===== src/rtl/maxpool_ctrl.sv =====
// Sequencer for the 2x2 max-pool unit.
// Walks non-overlapping 2x2 windows of a feature map in raster order. For each window it:
//   - reads the four pixels from a synchronous RAM,
//   - presents them to the pool unit and waits one cycle for its registered result,
//   - writes the pooled value to the output RAM, holding the write until it is accepted.
module maxpool_ctrl #(
    parameter int DATA_W  = 16,
    parameter int IMG_W   = 28,
    parameter int IMG_H   = 28,
    parameter int IADDR_W = 10,
    parameter int OADDR_W = 8
) (
    input  logic                  clk,
    input  logic                  rst,
    input  logic                  start,
    output logic                  busy,
    output logic                  done,
    output logic                  rd_en,
    output logic [IADDR_W-1:0]    rd_addr,
    input  logic [DATA_W-1:0]     rd_data,
    output logic [4*DATA_W-1:0]   pool_win,
    input  logic [DATA_W-1:0]     pool_res,
    output logic                  wr_en,
    output logic [OADDR_W-1:0]    wr_addr,
    output logic [DATA_W-1:0]     wr_data,
    input  logic                  wr_ready
);

    localparam int OW = IMG_W / 2;
    localparam int OH = IMG_H / 2;
    localparam int CW = (OW > 1) ? $clog2(OW) : 1;
    localparam int RW = (OH > 1) ? $clog2(OH) : 1;

    typedef enum logic [2:0] {IDLE, FETCH, LOAD, POOL, WRITE, DONE} state_t;

    state_t                     state_reg;
    logic [1:0]                 k_reg;
    logic [CW-1:0]              col_reg;
    logic [RW-1:0]              row_reg;
    logic [IADDR_W-1:0]         row_start_reg;
    logic [3:0][DATA_W-1:0]     win_reg;
    logic [DATA_W-1:0]          wr_data_reg;
    logic                       write_first_reg;
    logic                       busy_reg;
    logic                       done_reg;
    logic                       rd_en_reg;
    logic [IADDR_W-1:0]         rd_addr_reg;
    logic                       wr_en_reg;
    logic [OADDR_W-1:0]         wr_addr_reg;

    logic [IADDR_W-1:0]         win_base;
    logic [IADDR_W-1:0]         fetch_addr_next;
    logic [IADDR_W-1:0]         next_base;
    logic [1:0]                 k_next;
    logic                       last_col;
    logic                       last_row;

    // Window base address, address of the next pixel to fetch, and base of the next window
    always_comb begin
        win_base        = row_start_reg + (IADDR_W'(col_reg) << 1);
        k_next          = k_reg + 2'd1;
        fetch_addr_next = win_base + (k_next[1] ? IADDR_W'(IMG_W) : '0) + IADDR_W'(k_next[0]);
        last_col        = (col_reg == CW'(OW - 1));
        last_row        = (row_reg == RW'(OH - 1));
        next_base       = last_col ? (row_start_reg + IADDR_W'(2 * IMG_W))
                                   : (win_base + IADDR_W'(2));
    end

    // Main FSM with all control outputs registered
    always_ff @(posedge clk or posedge rst) begin
        if (rst) begin
            state_reg       <= IDLE;
            k_reg           <= '0;
            col_reg         <= '0;
            row_reg         <= '0;
            row_start_reg   <= '0;
            win_reg         <= '0;
            wr_data_reg     <= '0;
            write_first_reg <= 1'b0;
            busy_reg        <= 1'b0;
            done_reg        <= 1'b0;
            rd_en_reg       <= 1'b0;
            rd_addr_reg     <= '0;
            wr_en_reg       <= 1'b0;
            wr_addr_reg     <= '0;
        end else begin
            case (state_reg)
                IDLE: begin
                    done_reg <= 1'b0;
                    if (start) begin
                        state_reg     <= FETCH;
                        busy_reg      <= 1'b1;
                        k_reg         <= '0;
                        col_reg       <= '0;
                        row_reg       <= '0;
                        row_start_reg <= '0;
                        wr_addr_reg   <= '0;
                        rd_en_reg     <= 1'b1;
                        rd_addr_reg   <= '0;
                    end
                end
                FETCH: begin
                    // Data for the pixel issued last cycle arrives now
                    if (k_reg != 2'd0) begin
                        win_reg[k_reg - 2'd1] <= rd_data;
                    end
                    if (k_reg == 2'd3) begin
                        rd_en_reg <= 1'b0;
                        state_reg <= LOAD;
                    end else begin
                        k_reg       <= k_next;
                        rd_addr_reg <= fetch_addr_next;
                    end
                end
                LOAD: begin
                    win_reg[3] <= rd_data;
                    state_reg  <= POOL;
                end
                POOL: begin
                    // Pool unit registers the complete window on this edge
                    wr_en_reg       <= 1'b1;
                    write_first_reg <= 1'b1;
                    state_reg       <= WRITE;
                end
                WRITE: begin
                    // pool_res is valid from WRITE entry; hold it for any stall
                    write_first_reg <= 1'b0;
                    if (write_first_reg) begin
                        wr_data_reg <= pool_res;
                    end
                    if (wr_ready) begin
                        wr_en_reg <= 1'b0;
                        if (last_col && last_row) begin
                            done_reg  <= 1'b1;
                            busy_reg  <= 1'b0;
                            state_reg <= DONE;
                        end else begin
                            if (last_col) begin
                                col_reg       <= '0;
                                row_reg       <= row_reg + RW'(1);
                                row_start_reg <= row_start_reg + IADDR_W'(2 * IMG_W);
                            end else begin
                                col_reg <= col_reg + CW'(1);
                            end
                            wr_addr_reg <= wr_addr_reg + OADDR_W'(1);
                            k_reg       <= '0;
                            rd_en_reg   <= 1'b1;
                            rd_addr_reg <= next_base;
                            state_reg   <= FETCH;
                        end
                    end
                end
                DONE: begin
                    done_reg  <= 1'b0;
                    state_reg <= IDLE;
                end
                default: state_reg <= IDLE;
            endcase
        end
    end

    assign busy     = busy_reg;
    assign done     = done_reg;
    assign rd_en    = rd_en_reg;
    assign rd_addr  = rd_addr_reg;
    assign pool_win = win_reg;
    assign wr_en    = wr_en_reg;
    assign wr_addr  = wr_addr_reg;
    assign wr_data  = write_first_reg ? pool_res : wr_data_reg;

endmodule


===== config.mk =====
export PLATFORM = ihp-sg13g2
export DESIGN_NAME = maxpool_ctrl
export DESIGN_NICKNAME = d
export VERILOG_FILES = /design/src/rtl/maxpool_ctrl.sv
export SDC_FILE = /design/constraint.sdc
export NUM_CORES = 1
export LEC_CHECK = 0
export BUFFER_PORTS_ARGS = -buffer_cell sg13g2_buf_2
export CORE_MARGIN = 20
export CORE_UTILIZATION = 25
export CTS_CLUSTER_DIAMETER = 30
export DETAILED_ROUTE_END_ITERATION = 10
export HOLD_SLACK_MARGIN = 0.12
export PLACE_DENSITY_LB_ADDON = 0.05
export SLEW_MARGIN = 20
export SYNTH_ARGS = -nofsm -noshare
export SYNTH_HDL_FRONTEND = slang
export SYNTH_SLANG_ARGS = --single-unit

===== constraint.sdc =====
create_clock -name clk -period 8.95 [get_ports clk]
set_clock_uncertainty 0.15 [all_clocks]
set_input_delay 1.3425 -clock clk [delete_from_list [all_inputs] [get_ports clk]]
set_output_delay 1.3425 -clock clk [all_outputs]
set_load 0.005 [all_outputs]

===== ihp-sg13g2_excerpts/config.mk =====
# Excerpt of ihp-sg13g2/config.mk
# The design's config.mk overrides what is set with ?=.
export DONT_USE_CELLS += \
sg13g2_lgcp_1 \
sg13g2_sighold \
sg13g2_slgcp_1 \
sg13g2_dfrbp_2
export CORE_MARGIN ?= 17.5
export PLACE_DENSITY ?= 0.65
export MIN_ROUTING_LAYER    ?= Metal2
export MAX_ROUTING_LAYER    ?= Metal5

===== ihp-sg13g2_excerpts/tech.lef =====
# Excerpt of ihp-sg13g2/lef/sg13g2_tech.lef
LAYER Metal2
  TYPE ROUTING ;
  DIRECTION VERTICAL ;
  PITCH 0.48 ;
  WIDTH 0.20 ;
END Metal2
LAYER Metal3
  TYPE ROUTING ;
  DIRECTION HORIZONTAL ;
  PITCH 0.42 ;
  WIDTH 0.20 ;
END Metal3
LAYER Metal4
  TYPE ROUTING ;
  DIRECTION VERTICAL ;
  PITCH 0.48 ;
  WIDTH 0.20 ;
END Metal4
LAYER Metal5
  TYPE ROUTING ;
  DIRECTION HORIZONTAL ;
  PITCH 0.42 ;
  WIDTH 0.20 ;
END Metal5
# Excerpt of ihp-sg13g2/lef/sg13g2_stdcell.lef
SITE CoreSite
  CLASS CORE ;
  SIZE 0.48 BY 3.78 ;
END CoreSite

===== ihp-sg13g2_excerpts/setRC.tcl =====
# Excerpt of ihp-sg13g2/setRC.tcl
# kohm/um and pF/um, for estimates until the routed wires are extracted.
set_layer_rc -layer Metal2 -resistance 2.53519E-03 -capacitance 1.69121E-04
set_layer_rc -layer Metal3 -resistance 1.54329E-03 -capacitance 1.82832E-04
set_layer_rc -layer Metal4 -resistance 6.31424E-04 -capacitance 1.66454E-04
set_layer_rc -layer Metal5 -resistance 6.84051E-04 -capacitance 8.57431E-05
set_wire_rc -signal -resistance 2.07259E-03 -capacitance 1.73072E-04
set_wire_rc -clock -resistance 2.48603E-03 -capacitance 1.44812E-04

===== ihp-sg13g2_excerpts/cells.lib =====
/* Excerpt of the cell library that the flow read, with its values unchanged. Cells: for some kinds
   of gate, the type with the most total area after synthesis of the first run. Some cells of the
   worst setup path after layout of the first run are included. Some of that path's arcs have their
   delay table, with only the index points near the path's slews and loads. Everything else is left
   out. */
/* ihp-sg13g2/lib/sg13g2_stdcell_typ_1p20V_25C.lib */
library (sg13g2_stdcell_typ_1p20V_25C) {
  delay_model : table_lookup;
  capacitive_load_unit (1,pf);
  leakage_power_unit : "1pW";
  time_unit : "1ns";
  voltage_unit : "1V";
  nom_temperature : 25;
  nom_voltage : 1.2;
  operating_conditions (sg13g2_stdcell_typ_1p20V_25C) {
    process : 1;
    temperature : 25;
    voltage : 1.2;
  }
  lu_table_template (TIMING_DELAY_7x7ds1) {
    variable_1 : input_net_transition;
    variable_2 : total_output_net_capacitance;
  }
  cell (sg13g2_buf_2) {
    area : 9.072;
    pin (X) {
      direction : "output";
      function : "A";
      max_capacitance : 0.6;
      timing () {
        related_pin : "A";
        timing_sense : positive_unate;
        timing_type : combinational;
        cell_fall (TIMING_DELAY_7x7ds1) {
          index_1 ("0.0186, 0.0966, 0.174");
          index_2 ("0.001, 0.0468");
          values ( \
            "0.0610477, 0.122568", \
            "0.0973287, 0.160149", \
            "0.121182, 0.185907" \
          );
        }
      }
    }
    pin (A) {
      direction : "input";
      capacitance : 0.00261926;
      rise_capacitance : 0.002663;
      fall_capacitance : 0.00257552;
    }
  }
  cell (sg13g2_dfrbpq_1) {
    area : 48.9888;
    cell_leakage_power : 510.516;
    pin (Q) {
      direction : "output";
      function : "IQ";
      max_capacitance : 0.3;
    }
    pin (CLK) {
      direction : "input";
      capacitance : 0.00276968;
      rise_capacitance : 0.00296935;
      fall_capacitance : 0.00253673;
    }
    pin (D) {
      direction : "input";
      capacitance : 0.00141962;
      rise_capacitance : 0.00140953;
      fall_capacitance : 0.00142972;
    }
    pin (RESET_B) {
      direction : "input";
      capacitance : 0.00508666;
      rise_capacitance : 0.00509659;
      fall_capacitance : 0.00507838;
    }
    ff (IQ,IQN) {
      clear : "RESET_B'";
      clocked_on : "CLK";
      next_state : "D";
    }
  }
  cell (sg13g2_mux2_1) {
    area : 18.144;
    cell_leakage_power : 246.339;
    pin (X) {
      direction : "output";
      function : "(!S*A0)+(S*A1)";
      max_capacitance : 0.3;
      timing () {
        related_pin : "A1";
        timing_sense : positive_unate;
        timing_type : combinational;
        cell_fall (TIMING_DELAY_7x7ds1) {
          index_1 ("0.0186, 0.0966");
          index_2 ("0.001, 0.0234");
          values ( \
            "0.0969935, 0.171768", \
            "0.128675, 0.204437" \
          );
        }
      }
    }
    pin (A0) {
      direction : "input";
      capacitance : 0.00278055;
      rise_capacitance : 0.00282301;
      fall_capacitance : 0.00273808;
    }
    pin (A1) {
      direction : "input";
      capacitance : 0.00288461;
      rise_capacitance : 0.0029269;
      fall_capacitance : 0.00284232;
    }
    pin (S) {
      direction : "input";
      capacitance : 0.00505031;
      rise_capacitance : 0.00509659;
      fall_capacitance : 0.00500403;
    }
  }
  cell (sg13g2_nand2_1) {
    area : 7.2576;
    cell_leakage_power : 81.2456;
    pin (Y) {
      direction : "output";
      function : "!(A*B)";
      max_capacitance : 0.3;
    }
    pin (A) {
      direction : "input";
      capacitance : 0.00288593;
      rise_capacitance : 0.00292764;
      fall_capacitance : 0.00284422;
    }
    pin (B) {
      direction : "input";
      capacitance : 0.00297812;
      rise_capacitance : 0.00309603;
      fall_capacitance : 0.0028602;
    }
  }
  cell (sg13g2_nor2_1) {
    area : 7.2576;
    cell_leakage_power : 82.9235;
    pin (Y) {
      direction : "output";
      function : "!(A+B)";
      max_capacitance : 0.3;
    }
    pin (A) {
      direction : "input";
      capacitance : 0.00304068;
      rise_capacitance : 0.00301218;
      fall_capacitance : 0.00306918;
    }
    pin (B) {
      direction : "input";
      capacitance : 0.00291906;
      rise_capacitance : 0.00299277;
      fall_capacitance : 0.00284534;
    }
  }
  cell (sg13g2_o21ai_1) {
    area : 9.072;
    cell_leakage_power : 126.64;
    pin (Y) {
      direction : "output";
      function : "!((A1+A2)*B1)";
      max_capacitance : 0.3;
    }
    pin (A1) {
      direction : "input";
      capacitance : 0.00337155;
      rise_capacitance : 0.00346418;
      fall_capacitance : 0.00327892;
    }
    pin (A2) {
      direction : "input";
      capacitance : 0.0033406;
      rise_capacitance : 0.00352754;
      fall_capacitance : 0.00315366;
    }
    pin (B1) {
      direction : "input";
      capacitance : 0.00320963;
      rise_capacitance : 0.00329962;
      fall_capacitance : 0.00311964;
    }
  }
}

==> Cells and area after synthesis of the first run, for the excerpt's cell types <==
{ "synth_cells_by_type": {"columns": ["cell_type", "count", "area_um2"], "rows": [
  ["dfrbpq_1", 123, 6025.6],
  ["mux2_1", 103, 1868.8],
  ["o21ai_1", 45, 408.2],
  ["nand2_1", 31, 225.0],
  ["nor2_1", 31, 225.0],
  ["buf_2", 13, 117.9],
  ["other types (30)", 178, 1879.5],
  ["all cells", 524, 10750.1]
]} }

==> Slew, load and delay along the final worst setup path of the first run <==
Extracted parasitics: loads include the wires, and delays are computed at the effective capacitance, not at the whole load.
{ "layout_launch": {"path_type": "input port to output port", "input_arrival_ns": 1.3425} }
{ "layout_arcs": {"columns": ["cell_type", "arc", "edges", "input_wire_delay_ns", "input_slew_ns", "load_cap_pF", "arc_delay_ns"], "rows": [
  ["buf_2", "A->X", "fall->fall", 0.0001, 0.0003, 0.0060, 0.0592],
  ["mux2_1", "A1->X", "fall->fall", 0.0001, 0.0219, 0.0091, 0.1255],
  ["buf_2", "A->X", "fall->fall", 0.0001, 0.0511, 0.0088, 0.0867]
]} }
{ "layout_path_end": {"arrival_ns": 1.6143, "required_time_ns": 7.4575, "setup_slack_ns": 5.8432} }

==> flow_summary_export.csv, run 1 <==
group,metric,value,unit
route,metal3WireLength,12200,µm
clocking,clock_sinks,123,
critical_path,critPathMaxFanout,2,
power,p_total,2.44,mW
hold_path,hp-class,"reg -> reg",
power,max-vdd-ir-drop,0.00229,V
clocking,cts_max_level,5,
route,drc_errors,0,
floorplanning,n_tap_cell,0,
yosys,ys_top_cells_by_count,"dfrbpq_1 (123), mux2_1 (103), o21ai_1 (45)",
sta,finalHoldViolCount,0,
critical_path,worst-setup-path-type,"in -> out",
yosys,yosysMostFrequentCell,"dfrbpq_1",
grt,grt.overflow.total,0,
sta,finalSetupTns,0,ns
grt,grt_max_degree,17,
route,wl_metal2,12900,µm
yosys,synthMuxAreaShare,0.177,
floorplanning,coreArea,42200,µm²
clocking,cts_buffers,49,
yosys,synth_compound_area_frac,0.0761,
critical_path,worst_ep_required_time,7.46,ns
clocking,cts_resized,0,
critical_path,start_kind,"input pin",
route,detail-route-antenna-nets,0,
clocking,hold_buffers,0,
route,drt-initial-drc-count,149,
flow_run,cap_violations,0,
placed_design,dp_slack,5.78,ns
grt,grt_usage,0.0552,
floorplanning,die_y,247,µm
clocking,cts_root_buf,"buf_8",
sta,min_period,3.11,ns
route,via_count,4510,
critical_path,critical_path_arrival,1.61,ns
floorplanning,die_area,61200,µm²
clocking,clk_path_buf_depth,3,
floorplanning,fp-row-count,54,
finish,diodes,0,
route,route.detailed.wl_per_inst,34.7,µm
placed_design,portBuffers,137,
sta,drv_fanout,1,
placed_design,gp_congestion,0.530,
sta,rsz0062_at_grt,"no",
yosys,synth_area,10800,µm²
yosys,synth_cells,524,
route,wirelength,25300,µm
placed_design,dp_hpwl,19500,µm
sta,finalMaxSlewViolations,0,
clocking,path_clk_slew,0.02,ns
yosys,synth.area.top_cells,"dfrbpq_1 (56%), mux2_1 (17%), o21ai_1 (3.8%), nand2_1 (2.1%), nor2_1 (2.1%)",
finish,ff_latch_area,6030,µm²
route,firstDrtPassIters,4,
finish,drive_gt1_frac,0.268,
yosys,synth_comb_area_leader,"multiplexers",
finish,fillerInstances,2720,
clocking,post-cts-setup-buffers,0,
route,route.metal4.wl,164,µm
critical_path,end_kind,"output port",
yosys,synth_warnings,1,
finish,area_growth,25.9,%
yosys,syn-num-nets,560,
sta,tightest_slew,0.430,ns
route,routed.top_layer,"Metal5",
power,p_per_area,180,nW/µm²
power,p_leak,1890,nW
yosys,avgSynthCellArea,20.5,µm²
floorplanning,pin_count,138,
outcome,status,"complete, but fails checks",
sta,fmax,322,MHz
sta,fin_crit_sh,0.347,
floorplanning,start_util,0.255,
clocking,worstSkewPairLatency,0.36,ns
finish,largest_reg_flops,64,
grt,grt_pass1_wl,38000,µm
outcome,violations,"fanout limit",
sta,fin_ws,5.84,ns
finish,multi_input_area,4320,µm²
yosys,ys_seq_elements,123,
sta,slew_headroom,0.829,
clocking,cts_tree,"built",
route,via_per_inst,6.20,
yosys,synth-simple-area-share,0.127,
sta,setup_viol,0,
yosys,seq_area_frac_synth,0.561,
finish,nNetsFinal,761,
yosys,synth-xor-area-share,0.0216,
grt,grt_pass1_vias,4928,
yosys,yosysTopAreaCellShare,0.561,
grt,antenna_found_initial,0,
floorplanning,die_w,247,µm
yosys,synth_ff_type,"dfrbpq_1",
yosys,synth_cell_types,36,
yosys,synth_largest_area_cell,"dfrbpq_1",
final timing paths:
check / startpoint / endpoint / slack (ns) / depth (start not counted)
min reg2reg: rd_addr[1]$_DFFE_PP0P_ / rd_addr[1]$_DFFE_PP0P_ / 0.14 / 2
max in group asynchronous: rst / pool_win[42]$_DFFE_PP0P_ / 6.20 / 7
min: rd_addr[1]$_DFFE_PP0P_ / rd_addr[1]$_DFFE_PP0P_ / 0.14 / 2
min in group asynchronous: rst / pool_win[4]$_DFFE_PP0P_ / 1.14 / 2
max reg2reg: state_reg[1]$_DFFE_PP0P_ / wr_addr[7]$_DFFE_PP0P_ / 6.85 / 9
max: pool_res[6] / wr_data[6] / 5.84 / 3
per-stage QoR:
step / utilization / instance area, µm² / hold slack (ns) / instances
2_1_floorplan: - / 10800 / 0.120 / 524
3_3_place_gp: 0.284 / 12000 / 0.138 / 674
3_5_place_dp: 0.284 / 12000 / 0.138 / 674
4_1_cts: 0.321 / 13500 / 0.147 / 728
5_1_grt: 0.321 / 13500 / 0.168 / 728
6_report: 0.321 / 13500 / 0.140 / 728
critical path, stage by stage:
cell and delay [ns]:
buf_2 0.06, mux2_1 0.13, buf_2 0.09
placed cells by master (no fill, tap or decap), types with 16 or more instances in the layout:
cell,n
buf_16,16
nor2_1,31
buf_2,137
a21oi_1,22
dfrbpq_1,123
buf_1,48
mux2_1,103
nand2_1,31
o21ai_1,45
inv_1,18
buf_8,33
power by group:
part	total, mW	internal, mW	switching (mW)
Sequential	1.12	1.04	0.0800
Combinational	0.576	0.311	0.265
Clock	0.746	0.530	0.214
kinds of logic after synthesis:
group | after synthesis
AND/OR/NAND/NOR | 149
buffers and inverters | 48
flip-flops | 123
XOR/XNOR | 16
AO/OA/AOI/OAI | 84
multiplexers | 104
layer usage:
metal / vias up / GRT usage
Metal5: - / 0
Metal4: 2 / 0
Metal3: 34 / 0.0952
Metal2: 2120 / 0.129
Metal1: 2354 / -
layout make-up:
class	instances	area share
sequential	123	0.445
timing repair buffer	185	0.118
clock inverter	5	0.00201
clock buffer	49	0.111
inverter	13	0.00523
multi-input combinational	353	0.319
Power figures use the tool's default switching activity.
==> inputs of run 2 (changes only) <==
==> constraint.sdc (replaced) <==
create_clock -name clk -period 2.93 [get_ports clk]
set_clock_uncertainty 0.15 [all_clocks]
set_input_delay 0.4395 -clock clk [delete_from_list [all_inputs] [get_ports clk]]
set_output_delay 0.4395 -clock clk [all_outputs]
set_load 0.005 [all_outputs]
==> flow_summary_export.csv, run 2 (synthesis gave the netlist of run 1 again) <==
group,metric,value,unit
route,drc_errors,0,
route,routed.top_layer,"Metal4",
finish,utilization,0.327,
floorplanning,fp-row-count,54,
power,pwr-share-seq,0.458,
clocking,post-cts-setup-buffers,0,
route,route.metal4.wl,157,µm
power,swShare,0.228,
outcome,violations,"fanout limit",
route,wl_metal2,13100,µm
clocking,cts_root_buf,"buf_8",
clocking,cts_buffers,49,
clocking,cts_tree,"built",
critical_path,end_kind,"output port",
clocking,worstSkewPairLatency,0.37,ns
power,max-vdd-ir-drop,0.00771,V
sta,fin_ws,0.962,ns
sta,min_period,1.97,ns
outcome,status,"complete, but fails checks",
route,detail-route-antenna-nets,0,
finish,area_growth,28.5,%
grt,grt_pass1_vias,5086,
finish,fillerInstances,2727,
clocking,path_clk_slew,0.02,ns
grt,antenna_found_initial,0,
sta,finalHoldViolCount,0,
placed_design,placed_cells,676,
clocking,cts_resized,0,
power,clkPwrFrac,0.304,
route,firstDrtPassIters,4,
critical_path,critPathSlowestCell,"buf_1",
placed_design,dp_slack,0.963,ns
finish,final_cells,746,
sta,finalMaxSlewViolations,0,
sta,fin_crit_sh,0.672,
finish,diodes,0,
placed_design,portBuffers,137,
placed_design,dp_hpwl,19600,µm
hold_path,hp-class,"reg -> reg",
clocking,clock_sinks,123,
power,p_per_area,540,nW/µm²
grt,grt_pass1_wl,38300,µm
finish,final_cell_mix,"buf_2 (139), dfrbpq_1 (123), mux2_1 (103), buf_1 (48), o21ai_1 (45)",
critical_path,worst_ep_required_time,2.34,ns
placed_design,gp_congestion,0.531,
route,wirelength,25600,µm
route,drt-initial-drc-count,236,
sta,tightest_slew,0.516,ns
sta,finalSetupTns,0,ns
grt,grt_usage,0.0556,
power,power_switching,1.70,mW
power,intPower,5.76,mW
finish,drive_gt1_frac,0.264,
floorplanning,n_tap_cell,0,
power,p_leak,1870,nW
sta,rsz0062_at_grt,"no",
clocking,clk_path_buf_depth,3,
critical_path,critical_path_arrival,1.38,ns
critical_path,worst-setup-path-type,"reg -> out",
clocking,cts_max_level,5,
floorplanning,coreArea,42200,µm²
route,route.detailed.wl_per_inst,34.3,µm
route,metal3WireLength,12300,µm
sta,setup_viol,0,
route,via_per_inst,6.17,
sta,slew_headroom,0.794,
power,p_comb_frac,0.238,
floorplanning,die_area,61200,µm²
flow_run,cap_violations,0,
critical_path,critPathMaxStageDelay,0.27,ns
route,via_count,4601,
critical_path,cp_common_cell,"buf_1",
floorplanning,start_util,0.255,
sta,drv_fanout,1,
finish,nNetsFinal,779,
grt,grt.overflow.total,0,
floorplanning,die_y,247,µm
critical_path,start_kind,"register",
sta,fmax,508,MHz
critical_path,crit_path_cell_trace,"buf_1 > buf_1 > mux2_1 > buf_2",
floorplanning,die_w,247,µm
finish,layout_commonest_cell,"buf_2",
floorplanning,pin_count,138,
sta,holdWs,0.137,ns
finish,largest_reg_flops,64,
critical_path,critPathMaxFanout,8,
grt,grt_max_degree,17,
-- run 2: area by class of cell --
type | instances | area [µm²] | share of cell area
Clock buffer | 49 | 1500 | 0.109
Clock inverter | 5 | 27.2 | 0.00197
Inverter | 13 | 70.8 | 0.00512
Multi-Input combinational cell | 353 | 4320 | 0.313
Sequential cell | 123 | 6030 | 0.436
Timing Repair Buffer | 203 | 1870 | 0.135
-- run 2: per-stage QoR --
step                      cell area [µm²]  power (mW)
final                               13800        7.46
after floorplan                     10800        4.46
after detailed placement            12000        5.24
after CTS                           13800        7.55
after global placement              12000        5.26
after global routing                13800        7.85
-- run 2: worst paths after layout --
path	start	to	slack (ns)	cells past startpoint
worst max-delay path	write_first_reg$_DFFE_PP0P_	wr_data[11]	0.96	4
worst min-delay path	rd_addr[4]$_DFFE_PP0P_	rd_addr[4]$_DFFE_PP0P_	0.14	2
worst max register to register	col_reg[1]$_DFFE_PP0P_	rd_addr[9]$_DFFE_PP0P_	0.98	7
worst min register to register	rd_addr[4]$_DFFE_PP0P_	rd_addr[4]$_DFFE_PP0P_	0.14	2
max in group asynchronous	rst	pool_win[42]$_DFFE_PP0P_	1.55	5
min in group asynchronous	rst	wr_en$_DFFE_PP0P_	0.33	2
-- run 2: timing repair --
action                                  CTS  global route
endpoints found under the setup margin    0             0
hold buffers                             15             1
hold endpoints to repair                 37             4
-- run 2: worst max-delay path: cells and delay by family, from the launching register on --
family | cells | cell delay [ns]
DFF | 1 | 0.21
muxes | 1 | 0.23
buffers and inverters | 3 | 0.58
-- run 2: power groups by stage --
stage	sequential (mW)	combinational [mW]	clock, mW
6_report	3.42	1.77	2.27
3_5_place_dp	3.44	1.80	0
5_1_grt	3.48	1.97	2.40
4_1_cts	3.43	1.82	2.30
2_1_floorplan	3.38	1.08	0
3_3_place_gp	3.45	1.81	0
-- run 2: layer usage --
layer	GRT usage	vias up
Metal3	0.0944	28
Metal2	0.132	2187
Metal5	0	-
Metal1	-	2386
Metal4	0	0
==> inputs of run 3 (changes only) <==
==> constraint.sdc (replaced) <==
create_clock -name clk -period 1.92 [get_ports clk]
set_clock_uncertainty 0.15 [all_clocks]
set_input_delay 0.288 -clock clk [delete_from_list [all_inputs] [get_ports clk]]
set_output_delay 0.288 -clock clk [all_outputs]
set_load 0.005 [all_outputs]
==> flow_summary_export.csv, run 3 (synthesis gave the netlist of run 1 again) <==
group,metric,value,unit
critical_path,worst_ep_required_time,2.02,ns
grt,grt_pass1_wl,39700,µm
finish,final_cell_mix,"buf_2 (139), dfrbpq_1 (123), mux2_1 (103), buf_1 (71), o21ai_1 (45)",
floorplanning,die_w,247,µm
sta,fin_crit_sh,0.885,
hold_path,hp-class,"reg -> reg",
finish,nNetsFinal,823,
grt,grt_pass1_vias,5261,
clocking,path_clk_slew,0.03,ns
route,via_count,4740,
power,p_total,11.5,mW
clocking,cts_max_level,5,
grt,antenna_found_initial,0,
critical_path,crit_path_cell_trace,"dlygate4sd3_1 > buf_2 > mux2_1 > nor2_1 > nor3_1 > nand2_2 > buf_1 > and2_1 > or4_1",
power,clkPwrFrac,0.302,
sta,min_period,1.70,ns
power,swShare,0.228,
critical_path,end_kind,"register",
route,wl_metal2,13700,µm
finish,diodes,0,
floorplanning,pin_count,138,
floorplanning,die_y,247,µm
placed_design,dp_hpwl,19900,µm
grt,grt_max_degree,17,
power,p_comb_frac,0.245,
clocking,clock_sinks,123,
sta,finalHoldViolCount,0,
placed_design,portBuffers,137,
finish,layout_commonest_cell,"buf_2",
clocking,cts_root_buf,"buf_8",
critical_path,critical_path_arrival,1.80,ns
sta,drv_fanout,1,
power,p_per_area,803,nW/µm²
finish,largest_reg_flops,64,
finish,area_growth,33.4,%
flow_run,cap_violations,0,
sta,finalMaxSlewViolations,0,
sta,fmax,588,MHz
outcome,status,"complete, but fails checks",
clocking,clk_path_buf_depth,3,
clocking,worstSkewPairLatency,0.37,ns
finish,fillerInstances,2708,
placed_design,gp_congestion,0.524,
sta,finalSetupTns,0,ns
route,firstDrtPassIters,4,
power,max-vdd-ir-drop,0.0106,V
outcome,violations,"fanout limit",
route,route.detailed.wl_per_inst,33.1,µm
power,intPower,8.88,mW
grt,grt_usage,0.0577,
grt,grt.overflow.total,0,
power,pwr-share-seq,0.452,
route,via_per_inst,6.00,
sta,setup_viol,0,
sta,tightest_slew,0.369,ns
route,wirelength,26100,µm
route,drc_errors,0,
clocking,post-cts-setup-buffers,0,
power,power_switching,2.63,mW
clocking,cts_buffers,49,
critical_path,critPathMaxStageDelay,0.35,ns
clocking,cts_tree,"built",
route,metal3WireLength,12300,µm
route,drt-initial-drc-count,120,
route,detail-route-antenna-nets,0,
critical_path,worst-setup-path-type,"in -> reg",
floorplanning,coreArea,42200,µm²
floorplanning,n_tap_cell,0,
critical_path,critPathSlowestCell,"dlygate4sd3_1",
route,route.metal4.wl,172,µm
finish,drive_gt1_frac,0.253,
sta,rsz0062_at_grt,"no",
floorplanning,start_util,0.255,
floorplanning,die_area,61200,µm²
sta,slew_headroom,0.853,
power,p_leak,1850,nW
critical_path,start_kind,"input pin",
floorplanning,fp-row-count,54,
critical_path,critPathMaxFanout,8,
run 3: changes by cell type in the layout (fill, tap and decap cells not counted):
cell	previous run	this run
buf_1	48	71
buf_8	33	35
dlygate4sd3_1	16	35
inv_1	18	17
inv_2	0	1
run 3: power groups by stage:
stage | Clock, mW | Combinational (mW) | Sequential [mW]
detailed placement | 0 | 2.81 | 5.26
global placement | 0 | 2.83 | 5.26
finish | 3.48 | 2.82 | 5.21
CTS | 3.55 | 2.89 | 5.24
global route | 3.69 | 3.13 | 5.32
floorplan | 0 | 1.65 | 5.14
run 3: path summary, 6_finish.rpt:
kind | start | end | slack (ns) | cells after the start
worst max-delay path | wr_ready | rd_addr[7]$_DFFE_PP0P_ | 0.22 | 9
worst min-delay path | rd_addr[4]$_DFFE_PP0P_ | rd_addr[4]$_DFFE_PP0P_ | 0.15 | 2
worst max register to register | row_start_reg[4]$_DFFE_PP0P_ | rd_addr[7]$_DFFE_PP0P_ | 0.28 | 6
worst min register to register | rd_addr[4]$_DFFE_PP0P_ | rd_addr[4]$_DFFE_PP0P_ | 0.15 | 2
max in group asynchronous | rst | row_start_reg[8]$_DFFE_PP0P_ | 1.01 | 4
min in group asynchronous | rst | pool_win[50]$_DFFE_PP0P_ | 0.16 | 3
run 3: critical path, delay by kind of cell:
kind	cells	cell delay [ns]
buffers and inverters	3	0.63
muxes	1	0.13
and+or+nand+nor	5	0.74
run 3: per-layer routing:
metal   track usage  vias up  share of wire
Metal3       0.0966       31           0.47
Metal2        0.138     2219           0.52
Metal5            0        -              0
Metal1            -     2490              -
Metal4     0.000427        0         0.0066
run 3: per-stage QoR:
stage | hold WS [ns] | setup slack, ns | area (µm²) | cells | utilization
global placement | 0.146 | 0.243 | 12200 | 701 | 0.290
global route | 0.143 | 0.0732 | 14300 | 790 | 0.340
finish | 0.152 | 0.220 | 14300 | 790 | 0.340
floorplan | 0.120 | 0.195 | 10800 | 524 | -
detailed placement | 0.146 | 0.203 | 12200 | 701 | 0.290
CTS | 0.154 | 0.212 | 14300 | 790 | 0.340
run 3: layout make-up:
cell class                 instances  area, µm²  share of cell area
sequential                       123       6030               0.420
multi-input combinational        353       4320               0.301
timing repair buffer             247       2400               0.167
clock buffer                      49       1500               0.105
inverter                          13       72.6             0.00506
clock inverter                     5       27.2             0.00190
run 3: timing repair:
item,in CTS,in global routing
resized for setup,0,0
endpoints found under the hold margin,84,0
hold buffers,35,0
